<file path="src/rtl/risc_controller.sv">
// risc_controller: 8-phase instruction sequencer for the 8-bit RISC CPU.
// Ports: clk, rst (sync, active-high), opcode[2:0], zero in;
//        alu_op[2:0], sel, rd, ld_ir, inc_pc, ld_pc, ld_ac, wr,
//        data_e, halt, phase[2:0] out.
module risc_controller #(
    parameter bit HALT_STICKY = 1'b1
) (
    input  logic       clk,
    input  logic       rst,
    input  logic [2:0] opcode,
    input  logic       zero,
    output logic [2:0] alu_op,
    output logic       sel,
    output logic       rd,
    output logic       ld_ir,
    output logic       inc_pc,
    output logic       ld_pc,
    output logic       ld_ac,
    output logic       wr,
    output logic       data_e,
    output logic       halt,
    output logic [2:0] phase
);

    typedef enum logic [2:0] {
        INST_ADDR  = 3'd0,
        INST_FETCH = 3'd1,
        INST_LOAD  = 3'd2,
        IDLE       = 3'd3,
        OP_ADDR    = 3'd4,
        OP_FETCH   = 3'd5,
        ALU_OP     = 3'd6,
        STORE      = 3'd7
    } phase_t;

    localparam logic [2:0] OP_HLT = 3'b000;
    localparam logic [2:0] OP_SKZ = 3'b001;
    localparam logic [2:0] OP_ADD = 3'b010;
    localparam logic [2:0] OP_AND = 3'b011;
    localparam logic [2:0] OP_XOR = 3'b100;
    localparam logic [2:0] OP_LDA = 3'b101;
    localparam logic [2:0] OP_STO = 3'b110;
    localparam logic [2:0] OP_JMP = 3'b111;

    phase_t     state;
    phase_t     state_next;
    logic       halted;
    logic       halted_next;
    logic [2:0] phase_inc;

    logic is_hlt;
    logic is_skz;
    logic is_sto;
    logic is_jmp;
    logic is_aluop;

    assign is_hlt   = (opcode == OP_HLT);
    assign is_skz   = (opcode == OP_SKZ);
    assign is_sto   = (opcode == OP_STO);
    assign is_jmp   = (opcode == OP_JMP);
    assign is_aluop = (opcode == OP_ADD) || (opcode == OP_AND) ||
                      (opcode == OP_XOR) || (opcode == OP_LDA);

    assign alu_op    = opcode;
    assign phase     = state;
    assign phase_inc = state + 3'd1;

    always_ff @(posedge clk) begin
        if (rst) begin
            state  <= INST_ADDR;
            halted <= 1'b0;
        end else begin
            state  <= state_next;
            halted <= halted_next;
        end
    end

    // A sticky halt freezes the sequencer in OP_ADDR until reset.
    always_comb begin
        state_next  = phase_t'(phase_inc);
        halted_next = halted;
        if (halted) begin
            state_next = OP_ADDR;
        end else if (state == OP_ADDR && is_hlt && HALT_STICKY) begin
            halted_next = 1'b1;
            state_next  = OP_ADDR;
        end
    end

    always_comb begin
        sel    = 1'b0;
        rd     = 1'b0;
        ld_ir  = 1'b0;
        inc_pc = 1'b0;
        ld_pc  = 1'b0;
        ld_ac  = 1'b0;
        wr     = 1'b0;
        data_e = 1'b0;
        halt   = 1'b0;
        if (halted) begin
            halt = 1'b1;
        end else begin
            unique case (state)
                INST_ADDR: begin
                    sel = 1'b1;
                end
                INST_FETCH: begin
                    sel = 1'b1;
                    rd  = 1'b1;
                end
                INST_LOAD, IDLE: begin
                    sel   = 1'b1;
                    rd    = 1'b1;
                    ld_ir = 1'b1;
                end
                OP_ADDR: begin
                    inc_pc = 1'b1;
                    halt   = is_hlt;
                end
                OP_FETCH: begin
                    rd = is_aluop;
                end
                ALU_OP: begin
                    rd     = is_aluop;
                    inc_pc = is_skz & zero;
                    ld_pc  = is_jmp;
                    data_e = is_sto;
                end
                STORE: begin
                    rd     = is_aluop;
                    ld_ac  = is_aluop;
                    ld_pc  = is_jmp;
                    inc_pc = is_jmp;
                    wr     = is_sto;
                    data_e = is_sto;
                end
                default: begin
                    sel = 1'b0;
                end
            endcase
        end
    end

endmodule

</file>
<file path="config.mk">
export PLATFORM = ihp-sg13g2
export DESIGN_NAME = risc_controller
export DESIGN_NICKNAME = d
export VERILOG_FILES = /design/src/rtl/risc_controller.sv
export SDC_FILE = /design/constraint.sdc
export NUM_CORES = 1
export LEC_CHECK = 0
export BUFFER_PORTS_ARGS = -buffer_cell sg13g2_buf_2
export CAP_MARGIN = 10
export CORE_AREA = 24 24 87 90
export DETAILED_ROUTE_END_ITERATION = 8
export DIE_AREA = 0 0 111 114
export SYNTH_ARGS = -nofsm -noshare
export SYNTH_HDL_FRONTEND = slang
export SYNTH_SLANG_ARGS = --single-unit
</file>
<file path="constraint.sdc">
create_clock -name clk -period 0.9 [get_ports clk]
set_clock_uncertainty 0.05 [all_clocks]
set_input_delay 0.18 -clock clk [delete_from_list [all_inputs] [get_ports clk]]
set_output_delay 0.18 -clock clk [all_outputs]
set_load 0.02 [all_outputs]
</file>
Word level (Yosys, flattened, before mapping). Index checks and enable logic that the tools add are counted. W data, S select, Z words.

Bitwise gates (word level): 1. Mux-type cells: 22. Eq/ne operators: 14. Reductions and logical operators: 12. $add $sub $neg: 1.

Operators by type and width (number): $eq A3 B3 Y1 const B (8); $mux W1 (18); $eq A3 B2 Y1 const B (4); $reduce_or A3 Y1 (3); $eq A3 B1 Y1 const B (2); $logic_not A3 Y1 (2); $mux W3 (2); $reduce_or A2 Y1 (2); $reduce_or A4 Y1 (1); $add A3 B1 Y3 const B (1); $logic_or A1 B1 Y1 (3); $pmux W1 S3 (1); $pmux W1 S2 (1); $and A1 B1 Y1 (1); $logic_and A1 B1 Y1 (1).

Logic and storage cells: 53. Input bits: 6. Output and inout bits: 15. Register bits after elaboration: 4.

Longest topological paths before layout. Gate-level depths: netlist (run 1).

Word-level depth: 6. Depth in mapped cells: 3. Mapped depth without buffers: 3.

Worst setup path before layout (run 1). OpenSTA, ideal clock, no wires.

Path type: reg2out. From: register state[1], in the netlist phase[1]. To: output port wr. Arrival time: 0.854 ns. Setup slack: -0.184 ns. Required time: 0.670 ns. Cell stages (with the launch flop): 4. Cells stage by stage: dfrbpq_1 nand3b_1 nor3_2 and2_1.

Cells in the longest elaborated chain, start to end: 3.

RTL lines: start, declared (RTL line 45) `phase_t state;`; start signal, assigned (RTL line 73) `state <= state_next;`; $eq A3 B3 Y1 (RTL line 103) `unique case (state)`; $mux W1 (RTL line 103); $mux W1 (RTL line 100) `if (halted) begin`; end, declared (RTL line 19) `output logic wr,`.

Every way passes these cells.

Final worst setup path (run 1).
From: register state[2], in the netlist phase[2]. To: output port wr.

Same word-level chain as after synthesis.

==> flow_metrics.tcl, run 1 <==
set metrics [dict create \
    cp-startpoint "phase[2]" \
    p_leak_nw 176.0 \
    dpl_cell_area_sq_um 823.7 \
    die_y_um 114 \
    path_clk_slew_ps 30 \
    period_share_pct 116.4 \
    worstHoldStart "rst" \
    ctsLongestPathBuffers 2 \
    fmax_ghz 0.9546 \
    outcome "complete, but fails checks" \
    syn-cell-area_sq_um 546.1 \
    r2r_start "phase[1]" \
    grt_overflow_total 0 \
    pre_cts_slack_ps -63.56 \
    grt_pass1_wl_um 2750 \
    cp-end-kind "primary output" \
    avgRoutedWirePerCell_um 23.41 \
    setup_viol 7 \
    syn_area_per_cell_sq_um 13.65 \
    rows 16 \
    finalInstanceArea_sq_mm 0.001110 \
    dr.pass1.iters 4 \
    wl_metal4_um 3 \
    clock_latency_ps 140 \
    die_width_um 111 \
    synthXorXnorAreaFrac_pct 7.973 \
    cp_top_family "simple AND/OR/NAND/NOR gates" \
    worst_pin_slew_ps 135.1 \
    drv_cap 0 \
    vias 406 \
    antenna_found_initial 0 \
    wl_metal3_um 1020 \
    cts_buffers 3 \
    setup_ws_ps -147.5 \
    synth_compound_area_share_pct 10.63 \
    final.min_clock_period_ps 1048 \
    drv_fanout 0 \
    antenna_left 0 \
    crit_slowest_cell "dfrbpq_2" \
    crit_buf_inv 2 \
    cts_max_level 1 \
    cp_cell_sequence "nand3b_1 -> buf_4 -> nor3_2 -> and2_2 -> buf_8" \
    viasPerCell 4.951 \
    yosysWarnings 1 \
    clock-sinks 4 \
    drc 0 \
    yosys.area_share.simple_pct 36.21 \
    hold_slack_ps 134.9 \
    cts_tree "built" \
    wirelength_um 1920 \
    wl_metal2_um 896 \
    ys_seq_area_share_pct 35.88 \
    synth.mux.area_fraction_pct 0 \
    synthCells 40 \
    place_congestion 0.5627 \
    slew_headroom_pct 94.61 \
    nNetsFinal 90 \
    yosysUniqueCellTypes 20 \
    grt_max_degree 9 \
    hp-class "primary input to register" \
    track_usage_pct 2.120 \
    p_per_area_mw_per_mm2 500.6 \
    area_growth_pct 103.3 \
    fp.coreArea_sq_mm 0.003803 \
    crit_fanout 3 \
    required_ps 670 \
    critPathMaxStageDelay_ps 190 \
    max-vdd-ir-drop_v 0.004177 \
    grt_setup_unrepaired "yes" \
    failed_checks "negative setup slack" \
    top_layer "Metal4" \
    cp.arrival_ps 820 \
    critical_path_class "register to primary output" \
    synth_comb_area_leader "simple AND/OR/NAND/NOR gates" \
    utilization_pct 29.20 \
    maxSlewViolCount 0 \
    nWellTaps 0 \
    num_antenna_cells 0 \
    ios 21 \
    port-buffer-count 20 \
    start_kind "register" \
    hold_buffers 0 \
    dieArea_sq_mm 0.01265 \
    root_buffer "buf_2" \
    start_util_pct 14.36 \
    grt_pass1_vias 435 \
    drive_above_1_share_pct 54.88 \
    ys_ff_latch 4 \
    dpl.hpwl_um 1489 \
    setup_tns_ps -822.2 \
    finalHoldViolCount 0 \
    drtIter0Drc 21 \
]
-- placed cells by master (no fill, tap or decap), types with 2 or more instances in the layout --
cell	n
a21o_1	2
dfrbpq_2	3
tiehi	4
inv_1	2
buf_1	11
buf_8	9
nand2_1	3
buf_4	2
buf_2	20
xnor2_1	3
nor3_2	5
-- area by class of cell --
class / instances / area (sq um)
clock buffer: 3 / 27.22
fill: 269 / 2693
tie: 4 / 29.03
multi-input combinational: 28 / 337.5
inverter: 4 / 39.92
sequential: 4 / 201.4
timing repair buffer: 39 / 475.4
-- cells in the mapped netlist --
master    count  share of area (%)
nor3_1        5                8.3
dfrbpq_1      4                 36
inv_1         4                4.0
buf_1         3                4.0
nand2_1       3                4.0
xnor2_1       3                8.0
a21o_1        2                4.7
and2_1        2                3.3
nor2_1        2                2.7
nor2b_1       2                3.3
a21oi_1       1                1.7
a221oi_1      1                2.7
nand3_1       1                1.7
nand3b_1      1                2.3
nor3_2        1                3.0
nor4_1        1                2.0
nor4_2        1                4.0
o21ai_1       1                1.7
or2_1         1                1.7
tiehi         1                1.3
-- registers in the layout (all words and copies together) (netlist names) --
register  flops
halted        1
phase         3
-- cells by family (layout without fill, tap and decap cells) --
group	count (synthesis)	count (layout)
AOI/OAI and AO/OA	5	5
xor gates and xnor gates	3	3
buffers and inverters	7	46
DFF	4	4
other	1	4
and+or+nand+nor	20	20
-- per-layer routing --
metal / GRT usage (%) / vias to the layer above
Metal5: 0 / -
Metal4: 0 / 0
Metal3: 4.234 / 2
Metal2: 4.204 / 187
Metal1: - / 217
-- path summary, 6_finish.rpt --
kind | endpoint | slack (ps) | depth (start not counted)
worst max-delay path | wr | -150 | 5
worst min-delay path | halted | 130 | 2
worst max register to register | phase[2] | 70 | 6
worst min register to register | phase[1] | 350 | 2
-- through the flow --
stage | instances | total power [mW]
after floorplan | 43 | 0.3321
after global placement | 72 | 0.3966
after detailed placement | 72 | 0.3984
after CTS | 79 | 0.5299
after global routing | 82 | 0.5894
final | 82 | 0.5559
-- where the power goes --
part | internal (mW) | switching [mW]
logic | 0.0923 | 0.0897
registers | 0.259 | 0.00647
clock network | 0.0649 | 0.0432
-- timing repair --
item                                    in CTS  in global routing
endpoints found under the hold margin        0                  0
endpoints found under the setup margin       8                  9
setup buffers                                4                  3
pin swaps                                    7                  5
gates resized for setup                     11                 15
cloned                                       0                  0
(Power assumes the default switching activity.)
==> run 2, diff against run 1 <==
--- a/constraint.sdc
+++ b/constraint.sdc
@@ -4,2 +4,2 @@
 set_output_delay 0.18 -clock clk [all_outputs]
-set_load 0.02 [all_outputs]
+set_load 0.1 [all_outputs]
==> run 2 against run 1 <==
The flow still finishes with violations (negative setup slack). Hold slack worse by 3.4 ps. Final area is 14% higher. Power is 28% higher. Sequential share of layout area is 2.1 points lower. Largest power group is now combinational logic. Via count is 2.2% lower. Setup slack worse by 64 ps. Sequential power hardly changed. Sequential cell count stayed put. Non-clock buffer count is 1 lower.
==> flow_metrics.tcl, run 2 (synthesis gave the netlist of run 1 again) <==
set metrics [dict create \
    setup_ws_ps -211.5 \
    crit_fanout 4 \
    path_clk_slew_ps 30 \
    clock-sinks 4 \
    antenna_found_initial 0 \
    cts_buffers 3 \
    setup_tns_ps -1402 \
    switchingPower_mw 0.2522 \
    die_y_um 114 \
    wirelength_um 1998 \
    largest_reg_flops 3 \
    sw_frac_of_total_pct 35.39 \
    hold_slack_ps 131.5 \
    pre_cts_slack_ps -116.5 \
    grt_overflow_total 0 \
    root_buffer "buf_2" \
    period_share_pct 123.5 \
    worst_pin_slew_ps 219.7 \
    grt_max_degree 9 \
    cp-end-kind "primary output" \
    cts_tree "built" \
    final_cell_mix "buf_2 (15), buf_1 (14), buf_16 (7)" \
    utilization_pct 33.35 \
    track_usage_pct 2.342 \
    viasPerCell 4.841 \
    failed_checks "negative setup slack" \
    ios 21 \
    setup_viol 9 \
    grt_pass1_wl_um 2995 \
    vias 397 \
    maxSlewViolCount 0 \
    grt_setup_unrepaired "yes" \
    required_ps 670 \
    drive_above_1_share_pct 52.44 \
    die_width_um 111 \
    cp.arrival_ps 880 \
    antenna_left 0 \
    pwr-share-clk_pct 17.4 \
    p_leak_nw 171.4 \
    fp.coreArea_sq_mm 0.003803 \
    critical_path_class "register to primary output" \
    p_int_mw 0.4603 \
    drv_fanout 0 \
    area_growth_pct 132.2 \
    drv_cap 0 \
    final_common_cell "buf_2" \
    seq_power_share_pct 37.4 \
    ctsLongestPathBuffers 2 \
    p_per_area_mw_per_mm2 561.9 \
    dpl.hpwl_um 1666 \
    rows 16 \
    dieArea_sq_mm 0.01265 \
    start_kind "register" \
    grt_pass1_vias 427 \
    drc 0 \
    place_congestion 0.5540 \
    outcome "complete, but fails checks" \
    combPwrFrac_pct 45.2 \
    nWellTaps 0 \
    drtIter0Drc 27 \
    cts_max_level 1 \
    max-vdd-ir-drop_v 0.004925 \
    num_antenna_cells 0 \
    finalHoldViolCount 0 \
    port-buffer-count 20 \
    nNetsFinal 89 \
    final.min_clock_period_ps 1112 \
    slew_headroom_pct 91.24 \
    clock_latency_ps 140 \
    avgRoutedWirePerCell_um 24.37 \
    hp-class "primary input to register" \
    fmax_ghz 0.8997 \
    dr.pass1.iters 3 \
    start_util_pct 14.36 \
    fin_total_pwr_mw 0.7126 \
    hold_buffers 0 \
]
==> run 2: final cells by class <==
cell class / instances / area, sq um
Timing Repair Buffer: 38 / 644.1
Tie cell: 4 / 29.03
Sequential cell: 4 / 203.2
Inverter: 4 / 23.59
Fill cell: 267 / 2535
Multi-Input combinational cell: 28 / 333.8
Clock buffer: 4 / 34.47
==> run 2: power groups by stage <==
stage          Sequential, mW  Combinational [mW]  Clock [mW]
6_report                0.267               0.322       0.124
3_5_place_dp            0.267               0.305           0
5_1_grt                 0.268               0.337       0.139
3_3_place_gp            0.267               0.301           0
4_1_cts                 0.265               0.316       0.126
2_1_floorplan           0.314               0.131           0
==> run 2: timing repair <==
action	in CTS	in global routing
pin swaps	6	3
gates resized for setup	6	6
setup buffers	1	0
setup endpoints to repair	13	12
==> run 2: per-layer routing <==
layer | part of all wire (%) | track usage [%] | routed length (um) | vias up
Metal5 | 0 | 0 | 0 | -
Metal4 | 1.4 | 0 | 27 | 0
Metal3 | 53 | 4.206 | 1058 | 2
Metal2 | 46 | 5.283 | 912 | 179
Metal1 | - | - | - | 216
==> run 2: path summary, 6_finish.rpt <==
path	from	endpoint	slack (ps)	cells past startpoint
worst max-delay path	halted	wr	-210	5
worst min-delay path	rst	phase[2]	130	2
worst max register to register	phase[1]	halted	60	4
worst min register to register	phase[1]	phase[1]	350	3
==> run 2: critical path: stages, from the launching register on <==
cell and delay (ps):
dfrbpq_2 180, nand3b_1 120, buf_4 110, nor3_2 80, and2_2 140, buf_16 90
==> run 2: stage by stage <==
| step | instance area [sq um] | cells |
|---|---|---|
| 2_1_floorplan | 587.9 | 43 |
| 3_3_place_gp | 1174 | 78 |
| 3_5_place_dp | 1174 | 78 |
| 4_1_cts | 1236 | 82 |
| 5_1_grt | 1268 | 82 |
| 6_report | 1268 | 82 |
==> run 3, diff against run 2 <==
Settings changed: SETUP_SLACK_MARGIN from default to 0.1.
==> run 3 against run 2 <==
The flow still finishes with violations (negative setup slack). Global-route usage rose by 0.12 points. Power is 15% higher. Non-clock buffer count is 10 higher. Final area increased by 28%. Hold slack improved by 17 ps. Final cell count up 12%. Register-to-register slack got worse by 30 ps. Wire length is 11% higher. Combinational power increased by 33%. Die area unchanged. Sequential power barely moved. Clock-buffer cell count unchanged. Critical path type unchanged. Critical endpoint unchanged. Largest power group unchanged.
==> flow_metrics.tcl, run 3 (synthesis gave the netlist of run 1 again) <==
set metrics [dict create \
    outcome "complete, but fails checks" \
    failed_checks "negative setup slack" \
    p_int_mw 0.5441 \
    final_cells 92 \
    grt_util_metal2_pct 5.708 \
    wl_metal4_um 46 \
    ctsLongestPathBuffers 2 \
    wl_metal2_um 1102 \
    critPathMaxStageDelay_ps 190 \
    track_usage_pct 2.457 \
    drtIter0Drc 30 \
    p_leak_nw 161.7 \
    gr-usage-metal3_pct 4.291 \
    nWellTaps 0 \
    slew_headroom_pct 91.20 \
    place_inst 79 \
    drive_above_1_share_pct 60.87 \
    cp_cell_sequence "nand3b_1 -> buf_4 -> nor3_2 -> and2_2 -> buf_16" \
    p_per_area_mw_per_mm2 505.2 \
    area_growth_pct 197.3 \
    max-vdd-ir-drop_v 0.003483 \
    crit_fanout 4 \
    sw_frac_of_total_pct 33.66 \
    nNetsFinal 99 \
    cp.arrival_ps 870 \
    maxSlewViolCount 0 \
    largest_reg_flops 3 \
    start_util_pct 14.36 \
    path_clk_slew_ps 30 \
    grt_setup_unrepaired "yes" \
    rows 16 \
    worstHoldStart "rst" \
    num_antenna_cells 0 \
    period_share_pct 122.7 \
    drv_fanout 0 \
    final.min_clock_period_ps 1105 \
    port-buffer-count 20 \
    setup_viol 10 \
    vias 440 \
    dpl.hpwl_um 1655 \
    grt_max_degree 9 \
    fmax_ghz 0.9052 \
    cp-startpoint "halted" \
    grt_pass1_vias 471 \
    worst_pin_slew_ps 220.8 \
    wl_metal3_um 1073 \
    start_kind "register" \
    antenna_left 0 \
    fill_cells 226 \
    crit_slowest_cell "dfrbpq_2" \
    clock_latency_ps 140 \
    r2r_start "phase[0]" \
    die_width_um 111 \
    cts_tree "built" \
    grt_pass1_wl_um 3160 \
    wirelength_um 2223 \
    switchingPower_mw 0.2762 \
    critical_path_class "register to primary output" \
    setup_ws_ps -204.7 \
    die_y_um 114 \
    top_usage_layer "Metal2" \
    finalHoldViolCount 0 \
    use_metal4_pct 0 \
    final_common_cell "buf_1" \
    place_congestion 0.5501 \
    fin_total_pwr_mw 0.8205 \
    cts_max_level 1 \
    required_ps 670 \
    dr.pass1.iters 4 \
    fp.coreArea_sq_mm 0.003803 \
    clock-sinks 4 \
    seq_power_share_pct 32.6 \
    ios 21 \
    combPwrFrac_pct 52.2 \
    grt_overflow_total 0 \
    cp_top_family "simple AND/OR/NAND/NOR gates" \
    hp-class "primary input to register" \
    dieArea_sq_mm 0.01265 \
    cts_buffers 3 \
    root_buffer "buf_2" \
    drv_cap 0 \
    antenna_found_initial 0 \
    crit_buf_inv 2 \
    hold_buffers 0 \
    cp-end-kind "primary output" \
    final_cell_mix "buf_1 (17), buf_2 (12), buf_16 (12)" \
    drc 0 \
    pwr-share-clk_pct 15.2 \
    utilization_pct 42.70 \
    viasPerCell 4.783 \
    avgRoutedWirePerCell_um 24.16 \
]
-- run 3: final timing paths --
check / endpoint / cells after the start / slack (ps)
setup reg to reg: phase[1] / 6 / 30
hold reg to reg: phase[0] / 3 / 380
hold / removal: halted / 2 / 150
setup / recovery: wr / 5 / -200
-- run 3: metrics by stage --
step	hold WS [ps]	instance area, sq um	setup WS, ps	setup TNS, ps
CTS	130.8	1374	-204.3	-1259
global route	139.6	1624	-259.7	-1822
finish	148.7	1624	-204.7	-1265
global placement	270.6	1181	-76.27	-380.4
floorplan	182.7	587.9	-878.9	-4733
detailed placement	276.8	1181	-90.97	-501.2
-- run 3: timing repair --
item / in CTS / in global routing
gates resized for setup: 20 / 22
endpoints found under the setup margin: 14 / 17
pin swaps: 6 / 7
setup buffers: 2 / 7
-- run 3: final cells by class --
| cell class | count | area (sq um) | share of cell area [%] |
|---|---|---|---|
| Timing Repair Buffer | 48 | 965.3 | 59.44 |
| Multi-Input combinational cell | 28 | 362.9 | 22.35 |
| Sequential cell | 4 | 203.2 | 12.51 |
| Clock buffer | 4 | 34.47 | 2.123 |
| Inverter | 4 | 29.03 | 1.788 |
| Tie cell | 4 | 29.03 | 1.788 |
-- run 3: worst register-to-register path, delay by kind of cell (launching register included) --
kind	cells	stage delay, ps
AND/OR/NAND/NOR	1	70
flip-flops	1	220
buffers and inverters	4	300
XOR/XNOR	1	100
-- run 3: power by group through the flow --
| stage | clock (mW) | sequential, mW | combinational [mW] |
|---|---|---|---|
| 6_report | 0.124 | 0.267 | 0.429 |
| 2_1_floorplan | 0 | 0.314 | 0.131 |
| 4_1_cts | 0.127 | 0.265 | 0.359 |
| 5_1_grt | 0.144 | 0.269 | 0.444 |
| 3_3_place_gp | 0 | 0.266 | 0.304 |
| 3_5_place_dp | 0 | 0.267 | 0.306 |
-- run 3: routing by layer --
layer | share of wire, % | vias up
Metal5 | 0 | -
Metal4 | 2.1 | 0
Metal3 | 48 | 11
Metal2 | 50 | 194
Metal1 | - | 235
